## config.mk

```make
export PLATFORM = asap7
export DESIGN_NAME = priority_engine
export DESIGN_NICKNAME = d
export VERILOG_FILES = /design/src/rtl/priority_engine.sv
export SDC_FILE = /design/constraint.sdc
export NUM_CORES = 1
export LEC_CHECK = 0
export BUFFER_PORTS_ARGS = -buffer_cell BUFx2_ASAP7_75t_R
export CAP_MARGIN = 10
export CORE_ASPECT_RATIO = 2
export CORE_UTILIZATION = 65
export CORNER = BC
export CTS_BUF_LIST = BUFx8_ASAP7_75t_R
export DETAILED_ROUTE_END_ITERATION = 12
export PLACE_DENSITY = 0.95
export RECOVER_POWER = 25
export SYNTH_ARGS = -nofsm -noshare
export SYNTH_HDL_FRONTEND = slang
export SYNTH_SLANG_ARGS = --single-unit
```

## constraint.sdc

```tcl
# times in ps, capacitances in fF
create_clock -name clock -period 2350 [get_ports clock]
set_input_delay 587.5 -clock clock [delete_from_list [all_inputs] [get_ports clock]]
set_output_delay 587.5 -clock clock [all_outputs]
set_load 2 [all_outputs]
```

## src/rtl/priority_engine.sv

```systemverilog
// Programmable interrupt priority engine: edge/level request capture, rotating priority,
// nested in-service tracking and a two-acknowledge vector handshake.
module priority_engine #(
    parameter int NUM_IRQ = 8,
    parameter int LVL_W   = 3
) (
    input  logic               clock,
    input  logic               reset,
    input  logic [NUM_IRQ-1:0] irq_in,
    input  logic               level_mode,
    input  logic [NUM_IRQ-1:0] imr,
    input  logic               rotate_mode,
    input  logic               auto_eoi,
    input  logic               eoi_valid,
    input  logic               eoi_specific,
    input  logic [LVL_W-1:0]   eoi_level,
    input  logic               rot_set_valid,
    input  logic [LVL_W-1:0]   rot_set_level,
    input  logic               ack,
    output logic               int_out,
    output logic               vector_valid,
    output logic [LVL_W-1:0]   vector,
    output logic               spurious,
    output logic [NUM_IRQ-1:0] irr,
    output logic [NUM_IRQ-1:0] isr
);

    typedef enum logic [1:0] {IDLE, WAIT_ACK1, WAIT_ACK2} state_t;

    state_t             state;
    logic [NUM_IRQ-1:0] irq_prev;
    logic [LVL_W-1:0]   lp;
    logic [LVL_W-1:0]   lat_level;
    logic               lat_spur;

    int                 isr_rank;
    int                 isr_eoi_rank;
    int                 cand_rank;
    logic               eoi_hit;
    logic [LVL_W-1:0]   eoi_lvl_eff;
    logic [NUM_IRQ-1:0] isr_eoi;
    logic [LVL_W-1:0]   cand_lvl;
    logic               eligible;
    logic               take;
    logic               auto_clr;
    logic [NUM_IRQ-1:0] isr_next;
    logic [NUM_IRQ-1:0] irr_next;
    logic [LVL_W-1:0]   lp_next;

    // Rank 1 is the level just above lp, rank NUM_IRQ is lp itself; 0 means no bit set.
    function automatic int top_rank(input logic [NUM_IRQ-1:0] v, input logic [LVL_W-1:0] p);
        int r;
        int pos;
        r = 0;
        for (int j = 0; j < NUM_IRQ; j++) begin
            pos = ((j - int'(p) - 1 + 2 * NUM_IRQ) % NUM_IRQ) + 1;
            if (v[j] && (r == 0 || pos < r)) r = pos;
        end
        return r;
    endfunction

    function automatic logic [LVL_W-1:0] rank_to_level(input int r, input logic [LVL_W-1:0] p);
        int t;
        t = (int'(p) + r) % NUM_IRQ;
        return LVL_W'(t);
    endfunction

    function automatic logic [NUM_IRQ-1:0] onehot(input logic [LVL_W-1:0] l);
        return {{(NUM_IRQ-1){1'b0}}, 1'b1} << l;
    endfunction

    function automatic logic in_range(input logic [LVL_W-1:0] l);
        logic ok;
        ok = 1'b0;
        for (int k = 0; k < NUM_IRQ; k++) begin
            if (l == LVL_W'(k)) ok = 1'b1;
        end
        return ok;
    endfunction

    // EOI is folded into isr before the eligibility check so an EOI and a first ack
    // arriving together both take effect.
    always_comb begin
        isr_rank    = top_rank(isr, lp);
        eoi_hit     = 1'b0;
        eoi_lvl_eff = rank_to_level(isr_rank, lp);
        if (eoi_valid) begin
            if (eoi_specific) begin
                if (in_range(eoi_level)) begin
                    eoi_hit     = 1'b1;
                    eoi_lvl_eff = eoi_level;
                end
            end else if (isr_rank != 0) begin
                eoi_hit = 1'b1;
            end
        end
        isr_eoi      = eoi_hit ? (isr & ~onehot(eoi_lvl_eff)) : isr;
        isr_eoi_rank = top_rank(isr_eoi, lp);
        cand_rank    = top_rank(irr & ~imr, lp);
        cand_lvl     = rank_to_level(cand_rank, lp);
        eligible     = (cand_rank != 0) && (isr_eoi_rank == 0 || cand_rank < isr_eoi_rank);

        take     = (state == WAIT_ACK1) && ack && eligible;
        auto_clr = (state == WAIT_ACK2) && ack && auto_eoi && !lat_spur;

        isr_next = isr_eoi;
        if (take)     isr_next = isr_next | onehot(cand_lvl);
        if (auto_clr) isr_next = isr_next & ~onehot(lat_level);

        if (level_mode) irr_next = irq_in;
        else            irr_next = (irr & ~(take ? onehot(cand_lvl) : '0)) | (irq_in & ~irq_prev);

        // Explicit pointer load outranks EOI rotation, which outranks auto-EOI rotation.
        lp_next = lp;
        if (auto_clr && rotate_mode)                 lp_next = lat_level;
        if (eoi_hit && rotate_mode)                  lp_next = eoi_lvl_eff;
        if (rot_set_valid && in_range(rot_set_level)) lp_next = rot_set_level;
    end

    always_ff @(posedge clock or posedge reset) begin
        if (reset) begin
            state        <= IDLE;
            irq_prev     <= '0;
            irr          <= '0;
            isr          <= '0;
            lp           <= LVL_W'(NUM_IRQ - 1);
            int_out      <= 1'b0;
            vector_valid <= 1'b0;
            vector       <= '0;
            spurious     <= 1'b0;
            lat_level    <= '0;
            lat_spur     <= 1'b0;
        end else begin
            irq_prev     <= irq_in;
            irr          <= irr_next;
            isr          <= isr_next;
            lp           <= lp_next;
            vector_valid <= 1'b0;
            case (state)
                IDLE: begin
                    if (eligible) begin
                        state   <= WAIT_ACK1;
                        int_out <= 1'b1;
                    end
                end
                WAIT_ACK1: begin
                    if (ack) begin
                        int_out <= 1'b0;
                        state   <= WAIT_ACK2;
                        if (eligible) begin
                            lat_level <= cand_lvl;
                            lat_spur  <= 1'b0;
                        end else begin
                            lat_level <= LVL_W'(NUM_IRQ - 1);
                            lat_spur  <= 1'b1;
                        end
                    end
                end
                WAIT_ACK2: begin
                    if (ack) begin
                        vector_valid <= 1'b1;
                        vector       <= lat_level;
                        spurious     <= lat_spur;
                        state        <= IDLE;
                    end
                end
                default: state <= IDLE;
            endcase
        end
    end

endmodule
```

======== Yosys cells after proc, flatten, opt, wreduce, memory -nomap -nowiden ========
Cells that the tools add are included.
cells by class
  add/sub/neg operators ................... 34
  $lt $le $gt $ge ......................... 22
  equal/unequal tests ..................... 19
  shift operators ......................... 3
  muxes and demuxes ....................... 68
  bitwise operators ....................... 20
  reductions and logical operators ........ 94
operators by type and width
  kind                                                                    count
  32-bit two-way mux                                                      24
  32-bit logical NOT                                                      22
  5-bit by 32-bit < comparator with 1-bit output                          21
  32-bit nonzero test                                                     2
  5-bit by 6-bit adder with 7-bit output (second input constant)          8
  4-bit by 2-bit adder with 5-bit output (second input constant)          8
  8-bit AND                                                               5
  8-bit two-way mux                                                       5
  8-bit NOT                                                               5
  4-bit by 2-bit subtractor with 5-bit output (second input constant)     8
  32-bit < comparator                                                     1
  1-bit logical AND                                                       30
  1-bit two-way mux                                                       27
  3-bit equality test (second input constant)                             8
  3-bit OR reduction                                                      8
  1-bit by 3-bit left shift with 8-bit output (first input constant)      3
  1-bit logical OR                                                        22
  3-bit two-way mux                                                       7
  8-bit bitwise OR                                                        2
  3-bit by 3-bit subtractor with 4-bit output (first input constant)      4
  3-bit by 2-bit equality test with 1-bit output (second input constant)  4
  1-bit AND                                                               8
  1-bit by 3-bit subtractor with 4-bit output (first input constant)      2
  2-bit by 3-bit subtractor with 4-bit output (first input constant)      2
  15 further kinds                                                        24
storage, ports and cells
  register bits ........................... 39
  bits of input ports ..................... 31

======== Logic depth before layout (Yosys ltp) ========
Gate-level depths: netlist of run 1.
  depth after elaboration ................. 81
  gate-level depth with buffers ........... 44
  depth with buffers taken out ............ 37

======== Worst setup path before layout of run 1 ========
No wires, ideal clock.
  path type ............................... input to register
  from .................................... in imr[1]
  to ...................................... reg irr[1]
  library setup time ...................... 15.0 ps
  arrival ................................. 1365.1 ps
  setup slack ............................. 969.9 ps
  stages on the path ...................... 42
  buffers on the path ..................... 5
  cell sequence ........................... NOR2x1 -> OA21x2 -> NOR3x1 -> OA21x2 -> OA21x2 -> OR2x2 -> AO21x1 -> BUFx2 -> OR2x2 -> AO21x1 -> AO21x1 -> AO21x1 -> BUFx2 -> OA211x2 -> AO21x1 -> INVx1 -> OAI21x1 -> OA211x2 -> [... 6 more ...] -> BUFx2 -> AOI21x1 -> INVx1 -> MAJx2 -> AO21x1 -> OA211x2 -> OR3x1 -> BUFx2 -> INVx1 -> AO21x1 -> AOI221x1 -> OA211x2 -> OA21x2 -> OA31x2 -> OA221x2 -> BUFx6f -> AND4x1 -> OAI21x1
on the way
  longest elaborated chain between the ends .. 37
  elaborated cells between the ends (all ways) .. 46
  those cells by class .................... 1 x add/sub; 7 x order compare; 1 x shift; 9 x mux; 5 x bitwise; 23 x reduce/logical
ends and longest elaborated chain
  item                                                                                  RTL line  text
  from (decl)                                                                           11        input logic [NUM_IRQ-1:0] imr,
  8-bit NOT *                                                                           99        cand_rank = top_rank(irr & ~imr, lp);
  8-bit AND *                                                                           99
  1-bit logical AND *                                                                   57        if (v[j] && (r == 0 || pos < r)) r = pos;
  32-bit two-way mux *                                                                  57
  5-bit by 32-bit < comparator with 1-bit output or 32-bit logical NOT (tied branches)  57
  1-bit logical OR                                                                      57
  1-bit logical AND                                                                     57
  32-bit two-way mux *                                                                  57
  [... 22 more ...]                                                                     -
  1-bit logical AND                                                                     101       eligible = (cand_rank != 0) && (isr_eoi_rank == 0 || cand_rank < isr_eoi_rank);
  1-bit logical AND                                                                     103       take = (state == WAIT_ACK1) && ack && eligible;
  8-bit two-way mux *                                                                   111       else irr_next = (irr & ~(take ? onehot(cand_lvl) : '0)) | (irq_in & ~irq_prev);
  8-bit NOT *                                                                           111
  8-bit AND *                                                                           111
  8-bit bitwise OR *                                                                    111
  8-bit two-way mux *                                                                   110       if (level_mode) irr_next = irq_in;
  via irr_next[1]                                                                       47        logic [NUM_IRQ-1:0] irr_next;
  to (signal assigned)                                                                  135       irr <= irr_next;
  to (decl)                                                                             24        output logic [NUM_IRQ-1:0] irr,
The timed path passes the listed nets; every way through them passes the cells marked *.
A chain may end at the register's enable or synchronous reset.

======== Worst setup path in the final report of run 1 ========
  from .................................... in imr[1]
  to ...................................... reg isr[0]
on the way
  longest elaborated chain between the ends .. 35
  elaborated cells between the ends (all ways) .. 45
  those cells by class .................... 1 x add/sub; 7 x order compare; 1 x shift; 9 x mux; 4 x bitwise; 23 x reduce/logical
ends and longest elaborated chain
  item                                                                                  RTL line  text
  8-bit NOT *                                                                           99
  8-bit AND *                                                                           99
  1-bit logical AND *                                                                   57
  32-bit two-way mux *                                                                  57
  5-bit by 32-bit < comparator with 1-bit output or 32-bit logical NOT (tied branches)  57
  1-bit logical OR                                                                      57
  1-bit logical AND                                                                     57
  32-bit two-way mux *                                                                  57
  [... 20 more ...]                                                                     -
  32-bit < comparator                                                                   101
  1-bit logical OR                                                                      101
  1-bit logical AND                                                                     101
  1-bit logical AND                                                                     103
  8-bit two-way mux *                                                                   107       if (take) isr_next = isr_next | onehot(cand_lvl);
  8-bit AND                                                                             108       if (auto_clr) isr_next = isr_next & ~onehot(lat_level);
  8-bit two-way mux *                                                                   108
  via isr_next[0]                                                                       46        logic [NUM_IRQ-1:0] isr_next;
  to (signal assigned)                                                                  136       isr <= isr_next;
  to (decl)                                                                             25        output logic [NUM_IRQ-1:0] isr
Marked as above.

==> results of run 1 <==
==> per-layer routing <==
layer / global-route usage, % / part of all wire [%] / vias to the layer above
M6: 0 / 0 / 2
M5: 7.49 / 7.4 / 2
M2: 24.6 / 26 / 3854
M3: 33.1 / 57 / 703
M1: - / - / 2656
M7: 0.571 / 0.48 / -
M4: 1.74 / 9.7 / 122
==> placed cells by master, fill, tap and decap left out, drive strengths merged, types with 32 or more instances in the layout <==
cell | Yosys | final
INV | 60 | 63
NAND2 | 62 | 62
AO21 | 62 | 62
BUF | 42 | 62
OA21 | 53 | 53
AND2 | 51 | 51
OR3 | 43 | 43
DFFASRHQN | 39 | 39
TIEHI | 1 | 39
AND3 | 34 | 34
NOR2 | 32 | 32
==> metrics by stage <==
| stage | instances | util, % | area (µm²) | setup WS, ps | hold slack [ps] |
|---|---|---|---|---|---|
| final | 886 | 71.8 | 89.3 | 901 | 43.2 |
| after global routing | 886 | 71.8 | 89.3 | 887 | 44.3 |
| after CTS | 886 | 71.9 | 89.3 | 917 | 43.2 |
| after detailed placement | 878 | 71.0 | 88.3 | 881 | 43.0 |
| after global placement | 878 | 71.0 | 88.3 | 904 | 42.6 |
| after floorplan | 747 | - | 84.5 | 970 | 41.5 |
==> synthesized netlist by cell type (27+ instances only) <==
library cell | n | area share [%]
AOI21x1 | 29 | 4.1
AO21x1 | 61 | 6.4
OAI21x1 | 31 | 4.4
DFFASRHQNx1 | 39 | 18
NOR2x1 | 31 | 3.3
AND3x1 | 33 | 3.5
OA211x2 | 27 | 3.8
BUFx2 | 29 | 2.6
OR3x1 | 42 | 4.4
NAND2x1 | 61 | 6.4
INVx1 | 55 | 2.9
AND2x2 | 50 | 5.3
OA21x2 | 53 | 6.5
==> worst paths after layout <==
check                                to  cells past startpoint   startpoint  slack, ps
max in group asynchronous         lp[2]                      3        reset       1715
min reg2reg                      irr[6]                      2  irq_prev[6]         43
max                              isr[0]                     38       imr[1]        901
min                              irr[6]                      2  irq_prev[6]         43
min in group asynchronous  vector_valid                      3        reset        587
max reg2reg                      isr[3]                     38        lp[1]       1098
==> logic make-up (layout without fill, tap and decap cells) <==
logic type               Yosys count  count (layout)
AO/OA/AOI/OAI                    280             280
AND/OR/NAND/NOR                  276             276
buffers and inverters            102             125
flip-flops                        39              39
XOR/XNOR                          10              10
adder cells (fa/ha/maj)            1               1
other                              1              39
==> cell type report <==
cell class	count	area share, %
repair buffers	57	4.72
multi-input cells	567	68.8
tie cells	39	1.91
clock inverters	3	0.196
inverters	60	3.07
clock buffers	5	0.980
well taps	116	3.79
flip-flops and latches	39	16.6
==> registers in the layout, indices dropped and copies added, names as in the netlist <==
| name | cells |
|---|---|
| spurious | 1 |
| irr | 8 |
| lat_spur | 1 |
| vector_valid | 1 |
| irq_prev | 8 |
| isr | 8 |
| lp | 3 |
| lat_level | 3 |
| vector | 3 |
| int_out | 1 |
| state | 2 |
==> critical path: cells and delay by family <==
family / cells / cell delay, ps
buffers and inverters: 5 / 78
AO/OA/AOI/OAI: 25 / 573
AND/OR/NAND/NOR: 7 / 203
adder cells (fa/ha/maj): 1 / 28
==> results.json, run 1 <==
{
  "status": "complete, no violations",
  "synth_xor_area_share_pct": 1.95,
  "maxClockFrequency_mhz": 690,
  "min_path_type": "reg -> reg",
  "cts.sinks": 39,
  "fillCellCount": 598,
  "async_reset_ff_share_pct": 100,
  "avgRoutedWirePerCell_um": 2.37,
  "start_util_pct": 66.6,
  "cts_setup_buffers": 0,
  "via_count": 7339,
  "final_layout_size_suffix_gt1_share_pct": 36.5,
  "syn_to_final_growth_pct": 7.85,
  "grt_max_degree": 47,
  "cts_tree": "done",
  "grt_pass1_wl_um": 3220,
  "rows": 58,
  "grt_pass1_vias": 6786,
  "gp_congestion": 0.680,
  "yosysWarnings": 1,
  "ioPinCount": 53,
  "wl_um": 2100,
  "crit_type": "in -> reg",
  "ctsHtreeMaxLevel": 2,
  "final.min_clock_period_ps": 1449,
  "fin_skew_ps": 1.87,
  "cp-start-kind": "input port",
  "dieArea_um2": 179,
  "firstDrtPassIters": 4,
  "coreArea_um2": 124,
  "timing.slew.headroom_pct": 49.2,
  "fin_setup_tns_ps": 0,
  "multi_input_area_um2": 61.4,
  "n_antenna_cell": 0,
  "setup_viol": 0,
  "drt-m2-wl_um": 539,
  "cts_buffers": 5,
  "synthAdderAreaFrac_pct": 0.158,
  "arrival_ps": 1481,
  "ant_nets": 0,
  "hpwl_um": 1640,
  "maxCapViolations": 0,
  "critPathSlowestCell": "OR3x1",
  "synth_comb_area_leader": "compound AO/OA/AOI/OAI gates",
  "max_stage_delay_ps": 42,
  "die_x_um": 9.98,
  "seq_area_um2": 14.8,
  "report.final.slew_viol_count": 0,
  "synth_simple_gate_area_share_pct": 30.6,
  "ys_ff_latch": 39,
  "required_ps": 2382,
  "crit_path_end_kind": "flip-flop",
  "dr_wl_m4_um": 204,
  "synth-compound-area-share_pct": 41.5,
  "via_per_inst": 8.28,
  "globalRouteOverflowTotal": 0,
  "worstPathMaxFanout": 12,
  "syn_inst": 709,
  "io_buffers": 52,
  "hold_viol": 0,
  "floorplan.die.height_um": 18.0,
  "yosysUniqueCellTypes": 55,
  "fin_crit_sh_pct": 61.7,
  "root_buffer": "BUFx8",
  "dr.first_iter.drc_count": 162,
  "syn-cell-area_um2": 82.8,
  "postSynthAreaPerCell_um2": 0.117,
  "rsz0062_at_grt": "no",
  "yosysSeqAreaShare_pct": 17.9,
  "num-nets-final": 800,
  "worst_slew_pin_slew_ps": 163,
  "drc": 0,
  "worst_path_most_repeated_cell": "AO21x1",
  "clk_latency_ps": 37,
  "ys.flop_type": "DFFASRHQNx1",
  "track_usage_pct": 14.0,
  "ctsHoldBuffers": 0,
  "route.m3.wl_um": 1190,
  "clk_pin_slew_ps": 11,
  "ctsResizeCount": 0,
  "clockBufferDepth": 2
}
Power of run 1 is left out: the tool's default activity adds up to more than one toggle a clock period on the data nets, which glitch-free logic cannot reach.
==> run 2: changes to the inputs <==
ABC_AREA = 1   (was default)
CORE_UTILIZATION = 63   (was 65)
PLACE_DENSITY = 0.94   (was 0.95)
clock period = 1515 ps   (was 2350 ps; I/O delays follow)
==> run 2 against run 1 <==
Net effect: count of clock-buffer cells in the layout grew 1; area after synthesis grew 13%; global-route usage shrank 0.94 points; core utilization shrank 2.2 points; die area grew 14%; sequential share of layout area shrank 2.0 points; critical path depth grew 35; critical endpoint is now lat_level[0].
==> results.json, run 2 <==
{
  "status": "complete, no violations",
  "worstPathMaxFanout": 15,
  "yosysUniqueCellTypes": 35,
  "grt_pass1_wl_um": 3400,
  "syn_to_final_growth_pct": 8.47,
  "ctsHtreeMaxLevel": 2,
  "final_area_um2": 102,
  "ys_ff_latch": 39,
  "setup_viol": 0,
  "floorplan.die.height_um": 19.3,
  "ctsResizeCount": 0,
  "ctsHoldBuffers": 0,
  "root_buffer": "BUFx8",
  "via_count": 7418,
  "avgRoutedWirePerCell_um": 2.04,
  "hold_viol": 0,
  "via_per_inst": 7.02,
  "drc": 0,
  "grt_pass1_vias": 7338,
  "yosysWarnings": 1,
  "arrival_ps": 1439,
  "fillCellCount": 688,
  "cts_tree": "done",
  "fin_crit_sh_pct": 93.5,
  "start_util_pct": 64.2,
  "reg_top3": "irq_prev (8), irr (8), isr (8)",
  "min_path_type": "reg -> reg",
  "crit_type": "reg -> reg",
  "required_ps": 1537,
  "synth_area_leaders": "DFFASRHQNx1 16%, OAI21x1 14%, AOI21x1 12%, NAND2x1 12%, NOR2x1 8.8%",
  "cp-start-kind": "flip-flop",
  "rows": 63,
  "hpwl_um": 1830,
  "synth.most_common_cell": "NAND2x1",
  "worst_slew_pin_slew_ps": 243,
  "ioPinCount": 53,
  "io_buffers": 52,
  "maxClockFrequency_mhz": 706,
  "postSynthAreaPerCell_um2": 0.110,
  "synth_common_cells": "127 x NAND2x1, 126 x INVx1, 109 x OAI21x1",
  "post-synth-top-area-cell": "DFFASRHQNx1",
  "track_usage_pct": 13.1,
  "report.final.slew_viol_count": 0,
  "layout_common_cells": "127 x NAND2x1, 126 x INVx1, 109 x OAI21x1",
  "dr.first_iter.drc_count": 78,
  "wl_um": 2150,
  "cts_buffers": 5,
  "yosysTopAreaCellShare_pct": 15.8,
  "n_antenna_cell": 0,
  "maxCapViolations": 0,
  "final_layout_size_suffix_gt1_share_pct": 18.4,
  "gp_congestion": 0.610,
  "die_x_um": 10.6,
  "final.min_clock_period_ps": 1417,
  "dieArea_um2": 205,
  "fin_setup_tns_ps": 0,
  "dpl_cell_area_um2": 101,
  "clockBufferDepth": 2,
  "cts_setup_buffers": 0,
  "syn-cell-area_um2": 93.8,
  "ys.flop_type": "DFFASRHQNx1",
  "fin_cells": 1056,
  "async_reset_ff_share_pct": 100,
  "timing.slew.headroom_pct": 23.9,
  "max_stage_delay_ps": 85,
  "grt_max_degree": 40,
  "fin_skew_ps": 2.44,
  "coreArea_um2": 146,
  "rsz0062_at_grt": "no",
  "firstDrtPassIters": 4,
  "syn_inst": 853,
  "mostFrequentLayoutCell": "NAND2x1",
  "ant_nets": 0,
  "yosysSeqAreaShare_pct": 15.8,
  "dp.cells": 1048,
  "crit_path_end_kind": "flip-flop",
  "critPathSlowestCell": "DFFASRHQNx1",
  "num-nets-final": 960,
  "globalRouteOverflowTotal": 0,
  "clk_pin_slew_ps": 13,
  "clk_latency_ps": 37,
  "cts.sinks": 39
}
-- run 2: changes by cell type after synthesis, sizes merged, moves of 21 or more --
cell | before | now
OAI21 | 31 | 109
OA211 | 27 | 1
AND3 | 34 | 13
NOR2 | 32 | 102
OR3 | 43 | 0
INV | 60 | 142
AOI21 | 29 | 96
NAND3 | 3 | 26
OR2 | 25 | 1
OA21 | 53 | 18
NAND2 | 62 | 143
AND2 | 51 | 26
-- run 2: final timing paths --
path / startpoint / end / slack (ps) / cells after the start
setup / recovery: lp[1] / lat_level[0] / 98 / 73
hold / removal: int_out / int_out / 39 / 1
setup reg to reg: lp[1] / lat_level[0] / 98 / 73
hold reg to reg: int_out / int_out / 39 / 1
max in group asynchronous: reset / lp[1] / 1035 / 2
min in group asynchronous: reset / vector[0] / 404 / 2
-- run 2: per-layer routing --
metal / part of all wire (%) / wire, µm / vias to the layer above / GRT usage [%]
M7: 0 / 0 / - / 0
M6: 0 / 0 / 0 / 0
M5: 6.7 / 145 / 0 / 6.09
M4: 7.2 / 154 / 114 / 1.93
M3: 62 / 1320 / 424 / 34.2
M2: 25 / 527 / 3989 / 19.7
M1: - / - / 2891 / -
-- run 2: cell type report --
class	count	area, µm²	area share [%]
clock buffer	6	1.05	1.03
inverter	142	6.47	6.36
multi-input combinational	643	69.4	68.3
timing repair buffer	59	4.46	4.39
tie	39	1.71	1.68
sequential	39	14.8	14.5
clock inverter	2	0.131	0.129
tap	126	3.67	3.61
-- run 2: kinds of logic (layout without fill, tap and decap cells) --
logic type	count (synthesis)	count (layout)	share of synthesized area [%]
buffers and inverters	170	209	10.1
AND/OR/NAND/NOR	343	343	37.4
other	1	39	0.0466
AO/OA/AOI/OAI	288	288	34.6
XOR/XNOR	10	10	1.71
flip-flops	39	39	15.8
adder cells (fa/ha/maj)	2	2	0.280
-- run 2: critical path: cells and delay by family, from the launching register on --
| kind | cells | cell delay (ps) |
|---|---|---|
| simple gates | 35 | 577 |
| compound gates | 28 | 559 |
| buf+inv | 10 | 141 |
| flops | 1 | 85 |
-- run 2: metrics by stage --
stage	worst slack, ps	utilization (%)	hold WS [ps]
CTS	121	69.6	39.3
global placement	144	68.8	38.3
global route	56.3	69.6	39.6
floorplan	296	-	37.0
finish	98.5	69.6	39.2
detailed placement	125	68.8	39.0
Power of run 2 is left out for the same reason.
==> run 3: changes to the inputs <==
CORE_UTILIZATION = 62   (was 63)
CTS_BUF_LIST = default   (was BUFx8_ASAP7_75t_R)
PLACE_DENSITY = 0.93   (was 0.94)
==> run 3 against run 2 <==
Net effect: global-route usage decreased by 0.70 points; critical path depth increased by 1; worst hold slack improved by 1.8 ps; flip-flop and latch count unchanged; critical endpoint is now lat_level[1]; die area grew 1.4%; sequential share of layout area is 0.052 points higher; count of clock-buffer cells in the layout stayed put.
==> results.json, run 3 (synthesis gave the netlist of run 2 again) <==
{
  "syn_to_final_growth_pct": 8.09,
  "fin_util_pct": 67.9,
  "setup_viol": 0,
  "rsz0062_at_grt": "no",
  "clk_pin_slew_ps": 18,
  "min_path_type": "reg -> reg",
  "status": "complete, no violations",
  "final.min_clock_period_ps": 1464,
  "ctsHoldBuffers": 0,
  "dieArea_um2": 207,
  "io_buffers": 52,
  "layout_common_cells": "127 x NAND2x1, 126 x INVx1, 109 x OAI21x1",
  "rows": 64,
  "dp.cells": 1049,
  "groute.layer.m3.usage_pct": 28.4,
  "clk_latency_ps": 42,
  "ctsResizeCount": 0,
  "worst_slew_pin_slew_ps": 129,
  "crit_type": "reg -> reg",
  "avgRoutedWirePerCell_um": 1.97,
  "grt_pass1_wl_um": 3380,
  "drc": 0,
  "dr.first_iter.drc_count": 100,
  "max_stage_delay_ps": 77,
  "crit_start": "lp[0]",
  "report.final.slew_viol_count": 0,
  "grt_util_m2_pct": 26.1,
  "fillCellCount": 702,
  "floorplan.die.height_um": 19.4,
  "arrival_ps": 1493,
  "hpwl_um": 1670,
  "grt_max_degree": 40,
  "clockBufferDepth": 2,
  "reg_top3": "irq_prev (8), irr (8), isr (8)",
  "fin_crit_sh_pct": 96.6,
  "holdCritStartpoint": "int_out",
  "timing.slew.headroom_pct": 59.6,
  "cts_buffers": 5,
  "globalRouteOverflowTotal": 0,
  "cts_setup_buffers": 0,
  "gr-usage-m4_pct": 1.55,
  "maxCapViolations": 0,
  "required_ps": 1544,
  "num-nets-final": 959,
  "worstReg2RegStart": "lp[0]",
  "ctsHtreeMaxLevel": 2,
  "worstPathMaxFanout": 22,
  "die_x_um": 10.7,
  "fin_skew_ps": 2.95,
  "critPathSlowestCell": "DFFASRHQNx1",
  "track_usage_pct": 12.4,
  "via_count": 7622,
  "crit_path_end_kind": "flip-flop",
  "final_layout_size_suffix_gt1_share_pct": 18.3,
  "preCtsSetupSlack_ps": 85.0,
  "start_util_pct": 62.8,
  "firstDrtPassIters": 6,
  "cts.sinks": 39,
  "ioPinCount": 53,
  "via_per_inst": 7.21,
  "hold_viol": 0,
  "cp-start-kind": "flip-flop",
  "ant_nets": 0,
  "fin_setup_tns_ps": 0,
  "grt.busiest_layer": "M3",
  "root_buffer": "BUFx4",
  "setup_slack_ps": 50.9,
  "mostFrequentLayoutCell": "NAND2x1",
  "cts_tree": "done",
  "wl_um": 2080,
  "fin_cells": 1057,
  "maxClockFrequency_mhz": 683,
  "gp_congestion": 0.612,
  "grt_pass1_vias": 7186,
  "coreArea_um2": 149,
  "n_antenna_cell": 0
}
[run 3: cell count changes in the layout (fill, tap and decap cells not counted), sizes merged]
cell  before  now
BUF       65   64
[run 3: metal layers]
layer / up-vias / routed length [µm]
M1: 2889 / -
M2: 4032 / 621
M3: 594 / 1170
M4: 107 / 197
M5: 0 / 86
M6: 0 / 0
M7: - / 0
[run 3: final cells by class]
type,count,area [µm²],area share (%)
Clock buffer,6,0.744,0.734
Clock inverter,2,0.175,0.173
Inverter,142,6.47,6.39
Multi-Input combinational cell,643,69.4,68.5
Sequential cell,39,14.8,14.6
Tap cell,128,3.73,3.68
Tie cell,39,1.71,1.68
Timing Repair Buffer,58,4.30,4.24
[run 3: worst paths after layout]
kind                                 to  cells past startpoint  slack, ps
max                        lat_level[1]                     74         51
min                             int_out                      1         41
max reg2reg                lat_level[1]                     74         51
min reg2reg                     int_out                      1         41
max in group asynchronous         lp[0]                      3       1085
min in group asynchronous   irq_prev[5]                      3        373
[run 3: metrics by stage]
stage                     hold slack, ps  area [µm²]
after global routing                41.8         101
final                               40.9         101
after detailed placement            40.8         100
after global placement              39.8         100
after floorplan                     37.0        95.4
after CTS                           40.9         101
[run 3: worst max-delay path: cells and delay by family, from the launching register on]
kind | cells | cell delay (ps)
simple gates | 34 | 576
compound gates | 28 | 556
flops | 1 | 77
buf+inv | 12 | 207
Power of run 3 is left out for the same reason.
